**src/rtl/execute_stage.sv**
```systemverilog
// ---------------------------------------------------------------------------
// execute_stage
// MIPS EX stage: ALU, branch-target adder, destination-register mux and an
// iterative shift-add MULT/MULTU unit with HI/LO registers. Every output
// towards MEM is registered in the EX/MEM pipeline register.
//
// Ports
//   clk, reset            clock, synchronous active-high reset
//   in_data_a/in_data_b   rs / rt operands
//   in_imm, in_shamt      sign-extended immediate, shift amount
//   in_pc_next            PC+4 of the instruction in EX
//   in_rt, in_rd          candidate destination indices
//   alu_op, alu_src       ALU operation, B-operand select (1: immediate)
//   reg_dst               destination select (1: rd)
//   in_memory_bus         MEM control, passed through
//   in_writeBack_bus      WB control, passed through
//   halt_flag_e, flush    halt marker, branch-taken kill
//   stall                 upstream must hold its inputs (multiply busy)
//   out_*                 EX/MEM register contents
// ---------------------------------------------------------------------------
module execute_stage #(
    parameter int len         = 32,
    parameter int NB          = 5,
    parameter int len_mem_bus = 9,
    parameter int len_wb_bus  = 2
) (
    input  logic                   clk,
    input  logic                   reset,
    input  logic [len-1:0]         in_data_a,
    input  logic [len-1:0]         in_data_b,
    input  logic [len-1:0]         in_imm,
    input  logic [4:0]             in_shamt,
    input  logic [len-1:0]         in_pc_next,
    input  logic [NB-1:0]          in_rt,
    input  logic [NB-1:0]          in_rd,
    input  logic [3:0]             alu_op,
    input  logic                   alu_src,
    input  logic                   reg_dst,
    input  logic [len_mem_bus-1:0] in_memory_bus,
    input  logic [len_wb_bus-1:0]  in_writeBack_bus,
    input  logic                   halt_flag_e,
    input  logic                   flush,
    output logic                   stall,
    output logic [len-1:0]         out_addr_mem,
    output logic [len-1:0]         out_write_data,
    output logic [len_mem_bus-1:0] out_memory_bus,
    output logic [len_wb_bus-1:0]  out_writeBack_bus,
    output logic [NB-1:0]          out_write_reg,
    output logic                   out_zero_flag,
    output logic [len-1:0]         out_pc_branch,
    output logic                   out_halt_flag
);

    typedef enum logic {IDLE, MUL} state_t;

    localparam logic [3:0] OP_MULT  = 4'd12;
    localparam logic [3:0] OP_MULTU = 4'd13;

    // Magnitude of a two's-complement value; -2^(len-1) maps to 2^(len-1).
    function automatic logic [len-1:0] f_magnitude(input logic signed [len-1:0] v);
        return v[len-1] ? (~v + len'(1)) : v;
    endfunction

    // Re-apply the product sign to the unsigned accumulator.
    function automatic logic [2*len-1:0] f_apply_sign(input logic [2*len-1:0] mag,
                                                      input logic neg);
        return neg ? (~mag + (2*len)'(1)) : mag;
    endfunction

    state_t               r_state, w_state_next;
    logic [4:0]           r_count;
    logic [len-1:0]       r_hi, r_lo;
    logic [2*len-1:0]     r_acc, r_mcand;
    logic [len-1:0]       r_mplier;
    logic                 r_neg;

    logic [len-1:0]       w_b;
    logic signed [len-1:0] w_a_s, w_b_s, w_rt_s;
    logic [len-1:0]       w_result;
    logic [NB-1:0]        w_dest;
    logic                 w_mul_op, w_start, w_done, w_stall;
    logic [2*len-1:0]     w_acc_next;

    assign w_b      = alu_src ? in_imm : in_data_b;
    assign w_a_s    = in_data_a;
    assign w_b_s    = w_b;
    assign w_rt_s   = in_data_b;
    assign w_dest   = reg_dst ? in_rd : in_rt;
    assign w_mul_op = (alu_op == OP_MULT) || (alu_op == OP_MULTU);

    always_comb begin
        w_result = '0;
        case (alu_op)
            4'd0:    w_result = in_data_a + w_b;
            4'd1:    w_result = in_data_a - w_b;
            4'd2:    w_result = in_data_a & w_b;
            4'd3:    w_result = in_data_a | w_b;
            4'd4:    w_result = in_data_a ^ w_b;
            4'd5:    w_result = ~(in_data_a | w_b);
            4'd6:    w_result = {{(len-1){1'b0}}, (w_a_s < w_b_s)};
            4'd7:    w_result = {{(len-1){1'b0}}, (in_data_a < w_b)};
            4'd8:    w_result = in_data_b << in_shamt;
            4'd9:    w_result = in_data_b >> in_shamt;
            4'd10:   w_result = w_rt_s >>> in_shamt;
            4'd11:   w_result = {w_b[len-17:0], 16'h0000};
            4'd14:   w_result = r_hi;
            4'd15:   w_result = r_lo;
            default: w_result = '0;
        endcase
    end

    // Multiply control. Flush wins over both starting and continuing.
    always_comb begin
        w_state_next = r_state;
        w_start      = 1'b0;
        w_done       = 1'b0;
        w_stall      = 1'b0;
        case (r_state)
            IDLE: begin
                if (w_mul_op && !flush) begin
                    w_start      = 1'b1;
                    w_stall      = 1'b1;
                    w_state_next = MUL;
                end
            end
            MUL: begin
                if (flush) begin
                    w_state_next = IDLE;
                end else if (r_count == 5'd31) begin
                    w_done       = 1'b1;
                    w_state_next = IDLE;
                end else begin
                    w_stall = 1'b1;
                end
            end
            default: w_state_next = IDLE;
        endcase
    end

    assign stall      = w_stall && !reset;
    assign w_acc_next = r_acc + (r_mplier[0] ? r_mcand : '0);

    always_ff @(posedge clk) begin
        if (reset) begin
            r_state <= IDLE;
            r_count <= '0;
            r_hi    <= '0;
            r_lo    <= '0;
        end else begin
            r_state <= w_state_next;
            if (w_start)
                r_count <= '0;
            else if (r_state == MUL)
                r_count <= r_count + 5'd1;
            if (w_done)
                {r_hi, r_lo} <= f_apply_sign(w_acc_next, r_neg);
        end
    end

    // Shift-add datapath: multiplicand moves left, multiplier right.
    always_ff @(posedge clk) begin
        if (w_start) begin
            r_acc <= '0;
            if (alu_op == OP_MULT) begin
                r_mcand  <= {{len{1'b0}}, f_magnitude(in_data_a)};
                r_mplier <= f_magnitude(in_data_b);
                r_neg    <= in_data_a[len-1] ^ in_data_b[len-1];
            end else begin
                r_mcand  <= {{len{1'b0}}, in_data_a};
                r_mplier <= in_data_b;
                r_neg    <= 1'b0;
            end
        end else if (r_state == MUL) begin
            r_acc    <= w_acc_next;
            r_mcand  <= r_mcand << 1;
            r_mplier <= r_mplier >> 1;
        end
    end

    // EX/MEM pipeline register; stall or flush inserts a bubble.
    always_ff @(posedge clk) begin
        if (reset || flush || w_stall) begin
            out_addr_mem      <= '0;
            out_write_data    <= '0;
            out_memory_bus    <= '0;
            out_writeBack_bus <= '0;
            out_write_reg     <= '0;
            out_zero_flag     <= 1'b0;
            out_pc_branch     <= '0;
            out_halt_flag     <= 1'b0;
        end else begin
            out_addr_mem      <= w_result;
            out_write_data    <= in_data_b;
            out_memory_bus    <= in_memory_bus;
            out_writeBack_bus <= in_writeBack_bus;
            out_write_reg     <= w_dest;
            out_zero_flag     <= (w_result == '0);
            out_pc_branch     <= in_pc_next + (in_imm << 2);
            out_halt_flag     <= halt_flag_e;
        end
    end

endmodule
```
**config.mk**
```make
export PLATFORM = ihp-sg13g2
export DESIGN_NAME = execute_stage
export DESIGN_NICKNAME = d
export VERILOG_FILES = /design/src/rtl/execute_stage.sv
export SDC_FILE = /design/constraint.sdc
export NUM_CORES = 1
export LEC_CHECK = 0
export BUFFER_PORTS_ARGS = -buffer_cell sg13g2_buf_2
export CAP_MARGIN = 20
export CELL_PAD_IN_SITES_DETAIL_PLACEMENT = 1
export CELL_PAD_IN_SITES_GLOBAL_PLACEMENT = 2
export CORE_MARGIN = 20
export CORE_UTILIZATION = 42
export CTS_CLUSTER_SIZE = 6
export DETAILED_ROUTE_END_ITERATION = 16
export PLACE_DENSITY = 0.95
export SYNTH_ARGS = -nofsm -noshare
export SYNTH_HDL_FRONTEND = slang
export SYNTH_SLANG_ARGS = --single-unit
```
**constraint.sdc**
```tcl
create_clock -name clk -period 8.5 [get_ports clk]
set_input_delay 1.7 -clock clk [delete_from_list [all_inputs] [get_ports clk]]
set_output_delay 1.7 -clock clk [all_outputs]
set_load 0.01 [all_outputs]
```
==> summary.txt, run 1 <==
Placement
  – DP HPWL: between 150000 and 200000 um
  – Port Buffers: roughly 280
  – RD Place Congestion: roughly 0.6
  – Cell Area, Placed: between 0.06 and 0.07 mm2

Route
  – Pre-Repair DR Iteration Count: 5
  – DRT iter0 DRCs: around 2400
  – DRC viols: 0
  – Antenna-violating nets left: 0
  – Final WL: around 190000 um
  – Vias per cell: approximately 6.7
  – Drt wl/cell: 34.9 um
  – Vias: ~37000

Global route
  – First-pass GRT wire length: 278000 um
  – Largest net degree at the start of global routing: 17
  – Overall routing resource usage: 0.133
  – Initial antenna violation count: 5
  – Gr ovfl total: 0
  – Vias in the first global route: approximately 37000

Setup path
  – Worst-path fanout max: 8
  – Slowest cell on crit path: nor4_1
  – Arrival @ worst endpoint: 5.82 ns
  – CP cell instances: buf_2, buf_1, mux2_1, a22oi_1, o21ai_1, a221oi_1, nor4_1, nor4_1, o21ai_1, nand3_1, and2_1, nor3_1, o21ai_1, xnor2_1, o21ai_1, nor2_1, and4_1, nand4_1, nor2_1, and4_1
  – CP dominant cell by count: o21ai_1
  – Critical path class: input pin to flop
  – CP endpoint kind: flop
  – Worst setup SP type: input pin
  – Worst path max stage delay: about 0.79 ns
  – Worst EP required: slightly below 9 ns

Timing
  – Setup TNS: 0 ns
  – RSZ-0062 raised after global routing: no
  – Slew headroom: 0.616
  – Max-fanout violation count: 1
  – Worst Clk Skew: ~0.024 ns
  – Final period util: 0.659
  – Least-Margin Pin Slew: 0.964 ns
  – Slew Viols, Final: 0
  – Final setup fails: 0
  – Final hold viol count: 0
  – Fmax: approximately 180 MHz
  – Crit path time final: 5.60 ns

Clock network
  – Clock transition at path regs: approximately 0.02 ns
  – CTS max path bufs: 3
  – Total clock sinks: approximately 350
  – CTS root buffer: buf_16
  – # resized after CTS: 0
  – Post-CTS Hold Buffers: 0
  – Worst-Skew Late Latency: around 0.34 ns
  – Postcts setup bufs: 0
  – Htree depth: 4
  – CTS tree: done
  – Cts bufs inserted: 75

Cells and area
  – Largest regs: r_acc: 64 flops, r_mcand: 64 flops
  – # nets final: 5625
  – Area delta synth->final: 10.5%
  – Design area: 0.0684 mm2
  – Layout cell share with drive strength beyond 1: 0.0688
  – Diode count: 0

Floorplanning
  – DIE AREA: about 0.18 mm2
  – CORE AREA: approximately 0.14 mm2
  – Die width: 424 um
  – I/O pins: around 280
  – N_taps: 0
  – Initial Utilization: 0.427
  – Row cnt: 100
  – Die H: roughly 420 um

Yosys
  – Distinct cells, synth: 35
  – Synth Cell Area: ~0.062 mm2
  – Syn avg cell area: about 12 um2
  – Synth warnings: 1
  – Post-synthesis sequential area ratio: 0.273
  – Syn Inst Count: 5011
  – Post-synthesis register bit count: approximately 350

Flow run
  – Max-cap violations: 0

Pwr
  – Pwr dens: 93.7 mW/mm2
  – Pleak: approximately 4500 nW
  – VDD IR-drop max: around 2.1 mV

Status
  – Failing checks: max-fanout violations
  – Outcome: complete, but fails checks

Hold path
  – Hold crit path type: flop to flop
per-stage QoR:
| step | hold WS [ns] | cells | utilization | power [mW] | worst slack, ns |
|---|---|---|---|---|---|
| 6_report | 0.284 | 5466 | 0.472 | 6.40 | 2.90 |
| 5_1_grt | 0.270 | 5466 | 0.472 | 6.66 | 2.65 |
| 4_1_cts | 0.244 | 5466 | 0.472 | 6.38 | 3.22 |
| 3_5_place_dp | 0.284 | 5384 | 0.446 | 4.35 | 2.77 |
| 3_3_place_gp | 0.273 | 5384 | 0.446 | 4.30 | 2.84 |
| 2_1_floorplan | 0.268 | 5355 | - | 3.92 | 3.87 |
cell usage in the layout, fill, tap and decap left out, types with 62 or more instances in the layout:
cell,n
inv_1,124
o21ai_1,565
nor2_1,504
buf_1,437
nor3_1,136
buf_16,81
nand2b_1,62
a22oi_1,162
nand3_1,159
xor2_1,128
a221oi_1,85
nand2_1,605
mux2_1,142
nor2b_1,136
and2_1,161
a21o_1,97
dfrbpq_1,345
or2_1,73
buf_2,278
tiehi,345
a21oi_1,362
xnor2_1,233
kinds of logic after synthesis:
logic type | share of synthesized area
AOI/OAI and AO/OA | 0.205
xor gates and xnor gates | 0.0847
buffers and inverters | 0.0979
DFF | 0.273
muxes | 0.0589
other | 0.000117
and+or+nand+nor | 0.280
metal layers:
metal | GRT usage | wire (um)
Metal4 | 0.0130 | 13400
Metal2 | 0.308 | 88900
Metal5 | 0.000265 | 561
Metal3 | 0.220 | 87700
where the power goes:
group | internal, mW | switching [mW] | total [mW]
Combinational | 0.647 | 1.12 | 1.77
Sequential | 2.46 | 0.151 | 2.62
Clock | 1.39 | 0.624 | 2.02
final timing paths:
check,start,end,slack [ns],depth (start not counted)
setup / recovery,alu_src,out_zero_flag$_SDFF_PP0_,2.90,20
hold / removal,r_mplier[7]$_DFFE_PP_,r_mplier[6]$_DFFE_PP_,0.28,2
setup reg to reg,r_mplier[0]$_DFFE_PP_,r_hi[31]$_SDFFE_PP0P_,3.08,27
hold reg to reg,r_mplier[7]$_DFFE_PP_,r_mplier[6]$_DFFE_PP_,0.28,2
cell type report:
class	count	area [um2]
tie cells	345	2500
inverters	124	675
fillers	10800	76600
multi-input cells	3855	38900
repair buffers	715	5690
clock buffers	82	3700
flip-flops and latches	345	16900
worst max-delay path: cells and delay by family:
| kind | cells | cell delay [ns] |
|---|---|---|
| buffers and inverters | 2 | 0.36 |
| multiplexers | 1 | 0.23 |
| XOR/XNOR | 1 | 0.18 |
| AO/OA/AOI/OAI | 6 | 1.39 |
| AND/OR/NAND/NOR | 10 | 1.96 |
cells in the mapped netlist, drive strengths merged:
master | number | area, um2
buf | 686 | 5380
nand2 | 605 | 4390
o21ai | 565 | 5130
nor2 | 507 | 3690
a21oi | 364 | 3310
dfrbpq | 345 | 16900
xnor2 | 233 | 3380
a22oi | 162 | 1760
and2 | 161 | 1460
nand3 | 159 | 1440
mux2 | 142 | 2580
nor3 | 138 | 1270
nor2b | 136 | 1230
xor2 | 128 | 1860
inv | 124 | 675
a21o | 97 | 1230
a221oi | 85 | 1230
or2 | 73 | 662
nand2b | 62 | 562
nor4 | 51 | 653
nand4 | 50 | 544
or3 | 29 | 368
mux4 | 28 | 1070
and3 | 26 | 330
nand3b | 22 | 279
or4 | 19 | 276
and4 | 13 | 189
tiehi | 1 | 7.26
No activity file was read; power rests on OpenSTA's default activity.
==> inputs of run 2 (changes only) <==
ABC_AREA = 1   (was unset)
CORE_UTILIZATION = 33   (was 42)
PLACE_DENSITY = 0.86   (was 0.95)
clock period = 5.15 ns   (was 8.5 ns; I/O delays follow)
==> summary.txt, run 2 <==
Setup path
  – Critical path class: input pin to flop (unchanged)
  – Worst path max stage delay: 0.28 ns (was 0.79 ns)
  – Arrival @ worst endpoint: 4.97 ns (was 5.82 ns)
  – Worst-path fanout max: 8 (unchanged)
  – Worst setup SP type: input pin (unchanged)
  – Crit path from: alu_src (unchanged)
  – Slowest cell on crit path: nand4_1 (was nor4_1)
  – Crit Reg-Reg Startpoint: r_mplier[0]$_DFFE_PP_ (unchanged)
  – Worst EP required: 5.36 ns (was 8.72 ns)
  – CP dominant cell by count: buf_1 (was o21ai_1)
  – CP endpoint kind: flop (unchanged)

Clock network
  – Post-CTS Hold Buffers: 0 (unchanged)
  – Worst-Skew Late Latency: 0.36 ns (was 0.34 ns)
  – CTS root buffer: buf_16 (unchanged)
  – CTS max path bufs: 3 (unchanged)
  – Htree depth: 4 (unchanged)
  – CTS tree: done (unchanged)
  – Total clock sinks: 345 (unchanged)
  – Cts bufs inserted: 75 (unchanged)
  – Clock transition at path regs: 0.02 ns (about the same)

Placement
  – Port Buffers: 278 (unchanged)
  – RD Place Congestion: 0.565 (was 0.608)
  – DP Worst Slack: -0.00710 ns (was 2.77 ns)
  – DP HPWL: 133000 um (was 157000 um)

Cells and area
  – Leading cell type in the layout, fill and taps excluded: nand2_1 (unchanged)
  – Fin util: 0.392 (was 0.472)
  – Area delta synth->final: 17.5% (was 10.5%)
  – # fillers: 11500 (was 10800)
  – Layout cell share with drive strength beyond 1: 0.0921 (was 0.0688)
  – Multi-input gate area: 0.0280 mm2 (was 0.0389 mm2)
  – Largest regs: r_acc: 64 flops, r_mcand: 64 flops (unchanged)
  – Diode count: 0 (unchanged)
  – Most frequent cells in the layout: nand2_1 (824), inv_1 (521), nor2_1 (463), o21ai_1 (462), a21oi_1 (442) (was nand2_1 (605), o21ai_1 (565), nor2_1 (504), buf_1 (437), a21oi_1 (362))
  – Reg area: 0.0169 mm2 (unchanged)
  – # nets final: 5185 (was 5625)

Pwr
  – Pwr dens: 159 mW/mm2 (was 93.7 mW/mm2)
  – NetSw: 2.37 mW (was 1.90 mW)
  – Sequential Power Share: 0.444 (was 0.408)
  – Clock Power Share: 0.356 (was 0.315)
  – Pint: 6.97 mW (was 4.50 mW)
  – Tot Pwr: 9.35 mW (was 6.40 mW)
  – Pleak: 5450 nW (was 4540 nW)
  – VDD IR-drop max: 5.01 mV (was 2.08 mV)
  – Logic gate share of total power: 0.200 (was 0.277)
  – Switching share of power: 0.253 (was 0.296)

Timing
  – Slew headroom: 0.769 (was 0.616)
  – Worst Clk Skew: 0.0393 ns (was 0.0244 ns)
  – Fmax: roughly 210 MHz
  – Least-Margin Pin Slew: 0.580 ns (was 0.964 ns)
  – Max-fanout violation count: 1 (unchanged)
  – Slew Viols, Final: 0 (unchanged)
  – Final setup fails: 0 (unchanged)
  – Final hold viol count: 0 (unchanged)
  – Setup TNS: 0 ns (unchanged)
  – Crit path time final: between 4 and 5 ns
  – Final setup margin: 0.391 ns (was 2.90 ns)
  – Hold Worst Slack: 0.291 ns (was 0.284 ns)
  – Final period util: 0.924

Route
  – DRT iter0 DRCs: 1799 (was 2382)
  – WL Metal4: 7860 um (was 13400 um)
  – Vias: 30200 (was 36700)
  – Vias per cell: 6.02 (was 6.72)
  – Pre-Repair DR Iteration Count: 5 (unchanged)
  – Metal2 Routed Length: 79000 um (was 88900 um)
  – Antenna-violating nets left: 0 (unchanged)
  – Final WL: 157000 um (was 191000 um)
  – DRC viols: 0 (unchanged)
  – Drt wl/cell: 31.3 um (was 34.9 um)
  – Metal3 routed WL: 70300 um (was 87700 um)

Floorplanning
  – Initial Utilization: 0.334 (was 0.427)
  – Die width: 430 um (was 424 um)
  – I/O pins: 279 (unchanged)
  – N_taps: 0 (unchanged)
  – Die H: 430 um (was 424 um)
  – Row cnt: 102 (was 100)
  – DIE AREA: 0.185 mm2 (was 0.180 mm2)
  – CORE AREA: 0.150 mm2 (was 0.145 mm2)

Yosys
  – Dominant synthesized flop cell: dfrbpq_1 (unchanged)
  – Synth Cell Area: 0.0501 mm2 (was 0.0619 mm2)
  – Post-synth top cells: nand2_1 (828), inv_1 (521), nor2_1 (463) (was buf_1 (619), nand2_1 (605), o21ai_1 (565))
  – Post-synthesis sequential area ratio: 0.337 (was 0.273)
  – Syn Inst Count: 4295 (was 5011)
  – Syn avg cell area: 11.7 um2 (was 12.3 um2)
  – Synth top area cells: dfrbpq_1 (34%), nand2_1 (12%), o21ai_1 (8.4%) (was dfrbpq_1 (27%), o21ai_1 (8.3%), buf_1 (7.3%))
  – Distinct cells, synth: 35 (unchanged)
  – Synth warnings: 1 (unchanged)
  – Post-synthesis register bit count: 345 (unchanged)
  – Top-count cell post-synth: nand2_1 (was buf_1)
  – Yosys top cell area share: 0.337 (was 0.273)
  – Yosys top cell by area: dfrbpq_1 (unchanged)

Status
  – Outcome: complete, but fails checks (unchanged)
  – Failing checks: max-fanout violations (unchanged)

Global route
  – Vias in the first global route: 31000 (was 36700)
  – Gr ovfl total: 0 (unchanged)
  – Initial antenna violation count: 0 (was 5)
  – Overall routing resource usage: 0.108 (was 0.133)
  – Largest net degree at the start of global routing: 17 (unchanged)
  – First-pass GRT wire length: 229000 um (was 278000 um)

Hold path
  – Hold crit path type: flop to flop (unchanged)
  – HP Start: r_acc[24]$_SDFFE_PP0P_ (was r_mplier[7]$_DFFE_PP_)

Flow run
  – Max-cap violations: 0 (unchanged)
## run 2: changes by cell type after synthesis, sizes merged, moves of 74 or more
| cell | change |
|---|---|
| xor2 | -84 |
| a21oi | +80 |
| nor2b | -91 |
| o21ai | -103 |
| and2 | -113 |
| buf | -397 |
| a22oi | -96 |
| xnor2 | -124 |
| nand2 | +254 |
| mux2 | -103 |
| a21o | -74 |
| inv | +411 |
## run 2: cell families after synthesis
| kind of cell | after synthesis | share of synthesized area |
|---|---|---|
| DFF | 345 | 0.337 |
| xor gates and xnor gates | 153 | 0.0443 |
| and+or+nand+nor | 1899 | 0.304 |
| muxes | 39 | 0.0141 |
| AOI/OAI and AO/OA | 1034 | 0.195 |
| other | 1 | 0.000145 |
| buffers and inverters | 824 | 0.105 |
## run 2: routing by layer
| metal | track usage | share of wire | up-vias |
|---|---|---|---|
| Metal1 | - | - | 15300 |
| Metal2 | 0.261 | 0.50 | 14100 |
| Metal3 | 0.175 | 0.45 | 799 |
| Metal4 | 0.00567 | 0.050 | 20 |
| Metal5 | 0.000459 | 0.0024 | - |
## run 2: worst paths after layout
kind | to | slack [ns] | cells past startpoint
setup / recovery | out_zero_flag$_SDFF_PP0_ | 0.39 | 28
hold / removal | r_acc[24]$_SDFFE_PP0P_ | 0.29 | 2
setup reg to reg | r_hi[31]$_SDFFE_PP0P_ | 0.48 | 42
hold reg to reg | r_acc[24]$_SDFFE_PP0P_ | 0.29 | 2
## run 2: worst max-delay path: cells and delay by family
family          cells  cell delay, ns
simple gates       17            2.02
buf+inv             9            1.60
compound gates      2            0.30
## run 2: area by class of cell
cell class              count  share of cell area
repair buffers            594              0.0823
clock buffers              82              0.0628
inverters                 535              0.0499
flip-flops and latches    345               0.287
tie cells                 345              0.0425
multi-input cells        3125               0.475
## run 2: metrics by stage
stage | std cells | area (um2)
CTS | 5001 | 58600
global route | 5026 | 58900
floorplan | 4639 | 52600
detailed placement | 4919 | 54900
global placement | 4919 | 54900
finish | 5026 | 58900
## run 2: repair_timing
action                                  CTS  global route
endpoints found under the setup margin    0            12
gates resized for setup                   0             9
setup buffers                             0            25
## run 2: power groups by stage
stage | Combinational [mW] | Sequential [mW] | Clock (mW)
final | 1.87 | 4.15 | 3.33
after global routing | 2.09 | 4.18 | 3.48
after CTS | 1.84 | 4.15 | 3.35
after detailed placement | 1.83 | 4.18 | 0
after global placement | 1.80 | 4.17 | 0
after floorplan | 1.29 | 4.15 | 0
==> inputs of run 3 (changes only) <==
RECOVER_POWER = 50   (was unset)
==> summary.txt, run 3 (synthesized netlist as in run 2, its figures left out) <==
Status
  – Outcome: complete, but fails checks (unchanged)
  – Failing checks: max-fanout violations (unchanged)

Setup path
  – Critical path class: input pin to flop (unchanged)
  – Arrival @ worst endpoint: 4.97 ns (about the same)
  – Worst EP required: 5.36 ns (about the same)
  – Worst setup SP type: input pin (unchanged)
  – Worst-path fanout max: 8 (unchanged)
  – CP endpoint kind: flop (unchanged)

Clock network
  – Total clock sinks: 345 (unchanged)
  – Worst-Skew Late Latency: 0.36 ns (about the same)
  – CTS max path bufs: 3 (unchanged)
  – Clock transition at path regs: 0.02 ns (about the same)
  – CTS root buffer: buf_16 (unchanged)
  – Htree depth: 4 (unchanged)
  – Post-CTS Hold Buffers: 0 (unchanged)
  – CTS tree: done (unchanged)
  – Cts bufs inserted: 75 (unchanged)

Floorplanning
  – I/O pins: 279 (unchanged)
  – CORE AREA: 0.150 mm2 (unchanged)
  – Row cnt: 102 (unchanged)
  – DIE AREA: 0.185 mm2 (unchanged)
  – N_taps: 0 (unchanged)
  – Die H: 430 um (unchanged)
  – Die width: 430 um (unchanged)
  – Initial Utilization: 0.334 (unchanged)

Pwr
  – VDD IR-drop max: 4.99 mV (was 5.01 mV)
  – Clock Power Share: 0.356 (about the same)
  – Pwr dens: 159 mW/mm2 (about the same)
  – Pint: 6.96 mW (was 6.97 mW)
  – Switching share of power: 0.254 (was 0.253)
  – NetSw: 2.37 mW (about the same)
  – Sequential Power Share: 0.445 (was 0.444)
  – Tot Pwr: 9.34 mW (was 9.35 mW)
  – Pleak: 5450 nW (about the same)
  – Logic gate share of total power: 0.199 (was 0.200)

Route
  – Final WL: 157000 um (about the same)
  – Vias per cell: 6.00 (was 6.02)
  – Vias: 30200 (about the same)
  – Drt wl/cell: 31.3 um (about the same)
  – Pre-Repair DR Iteration Count: 5 (unchanged)
  – DRT iter0 DRCs: 1880 (was 1799)
  – DRC viols: 0 (unchanged)
  – Antenna-violating nets left: 0 (unchanged)

Placement
  – DP HPWL: 133000 um (unchanged)
  – Port Buffers: 278 (unchanged)
  – Cell Area, Placed: 0.0549 mm2 (unchanged)
  – RD Place Congestion: 0.565 (unchanged)
  – DP Worst Slack: -0.00710 ns (unchanged)

Global route
  – Largest net degree at the start of global routing: 17 (unchanged)
  – First-pass GRT wire length: 229000 um (unchanged)
  – Overall routing resource usage: 0.108 (unchanged)
  – Initial antenna violation count: 0 (unchanged)
  – Vias in the first global route: 31000 (unchanged)
  – Gr ovfl total: 0 (unchanged)

Cells and area
  – # nets final: 5185 (unchanged)
  – Leading cell type in the layout, fill and taps excluded: nand2_1 (unchanged)
  – Diode count: 0 (unchanged)
  – Largest regs: r_acc: 64 flops, r_mcand: 64 flops (unchanged)
  – Multi-input gate area: 0.0280 mm2 (unchanged)
  – # fillers: 11500 (about the same)
  – Reg area: 0.0169 mm2 (unchanged)
  – Most frequent cells in the layout: nand2_1 (824), inv_1 (521), nor2_1 (463), o21ai_1 (462), a21oi_1 (442) (unchanged)
  – Fin util: 0.391 (was 0.392)
  – Area delta synth->final: 17.1% (was 17.5%)
  – Design area: 0.0587 mm2 (was 0.0589 mm2)
  – Layout cell share with drive strength beyond 1: 0.0686 (was 0.0921)

Timing
  – Final hold viol count: 0 (unchanged)
  – Crit path time final: 4.76 ns (about the same)
  – Max-fanout violation count: 1 (unchanged)
  – Final period util: 0.924 (about the same)
  – Slew headroom: 0.786 (was 0.769)
  – Final setup fails: 0 (unchanged)
  – Fmax: 210 MHz (about the same)
  – Setup TNS: 0 ns (unchanged)
  – Least-Margin Pin Slew: 0.537 ns (was 0.580 ns)
  – Final setup margin: 0.394 ns (was 0.391 ns)
  – Slew Viols, Final: 0 (unchanged)
  – Worst Clk Skew: 0.0391 ns (was 0.0393 ns)

Flow run
  – Max-cap violations: 0 (unchanged)

Hold path
  – Hold crit path type: flop to flop (unchanged)
-- run 3: changes by cell type in the layout (fill, tap and decap cells not counted) --
| cell | delta |
|---|---|
| buf_2 | -118 |
| buf_1 | +118 |
-- run 3: cell type report --
cell class,count,area share
Multi-Input combinational cell,3125,0.477
Sequential cell,345,0.288
Timing Repair Buffer,594,0.0790
Clock buffer,82,0.0630
Inverter,535,0.0501
Tie cell,345,0.0427
-- run 3: path summary, 6_finish.rpt --
check             slack, ns                      start                         to  depth (start not counted)
setup reg to reg       0.47      r_mplier[0]$_DFFE_PP_      r_hi[31]$_SDFFE_PP0P_                         42
hold reg to reg        0.29  r_mcand[63]$_SDFFCE_PP0P_  r_mcand[63]$_SDFFCE_PP0P_                          2
hold / removal         0.29  r_mcand[63]$_SDFFCE_PP0P_  r_mcand[63]$_SDFFCE_PP0P_                          2
setup / recovery       0.39                    alu_src   out_zero_flag$_SDFF_PP0_                         28
-- run 3: metal layers --
metal | share of wire | wire length (um) | global-route usage | up-vias
Metal1 | - | - | - | 15300
Metal2 | 0.50 | 79200 | 0.261 | 14100
Metal3 | 0.45 | 70400 | 0.175 | 727
Metal4 | 0.047 | 7430 | 0.00567 | 20
Metal5 | 0.0021 | 326 | 0.000459 | -
-- run 3: worst max-delay path: stages --
cell and delay, ns:
buf_2 0.09, buf_1 0.16, buf_1 0.15, buf_1 0.25, buf_1 0.22, buf_1 0.19, buf_1 0.19, buf_1 0.19
buf_1 0.17, o21ai_1 0.22, nor2_1 0.21, nor2_2 0.14, nand2_1 0.06, nand4_1 0.28, nor4_2 0.26, o21ai_1 0.08
nand2b_1 0.14, nor3_1 0.15, nand2_1 0.07, nor2_1 0.08, nand2_1 0.06, nor2_1 0.06, nand4_1 0.11, nor2_1 0.09
nand3_1 0.12, nor2_1 0.08, nand2_1 0.06, nor2b_1 0.05
-- run 3: metrics by stage --
step | hold slack, ns | std cells
after floorplan | 0.268 | 4639
after global placement | 0.279 | 4919
after detailed placement | 0.284 | 4919
after CTS | 0.292 | 5001
after global routing | 0.259 | 5026
final | 0.291 | 5026
-- run 3: timing repair --
item	in CTS	in global routing
setup buffers	0	25
resized for setup	0	9
endpoints found under the hold margin	0	0
setup endpoints to repair	0	12
-- run 3: power by group through the flow --
stage          registers (mW)  clock network [mW]  logic [mW]
2_1_floorplan            4.15                   0        1.29
3_3_place_gp             4.17                   0        1.80
3_5_place_dp             4.18                   0        1.83
4_1_cts                  4.15                3.35        1.84
5_1_grt                  4.17                3.48        2.08
6_report                 4.15                3.33        1.86
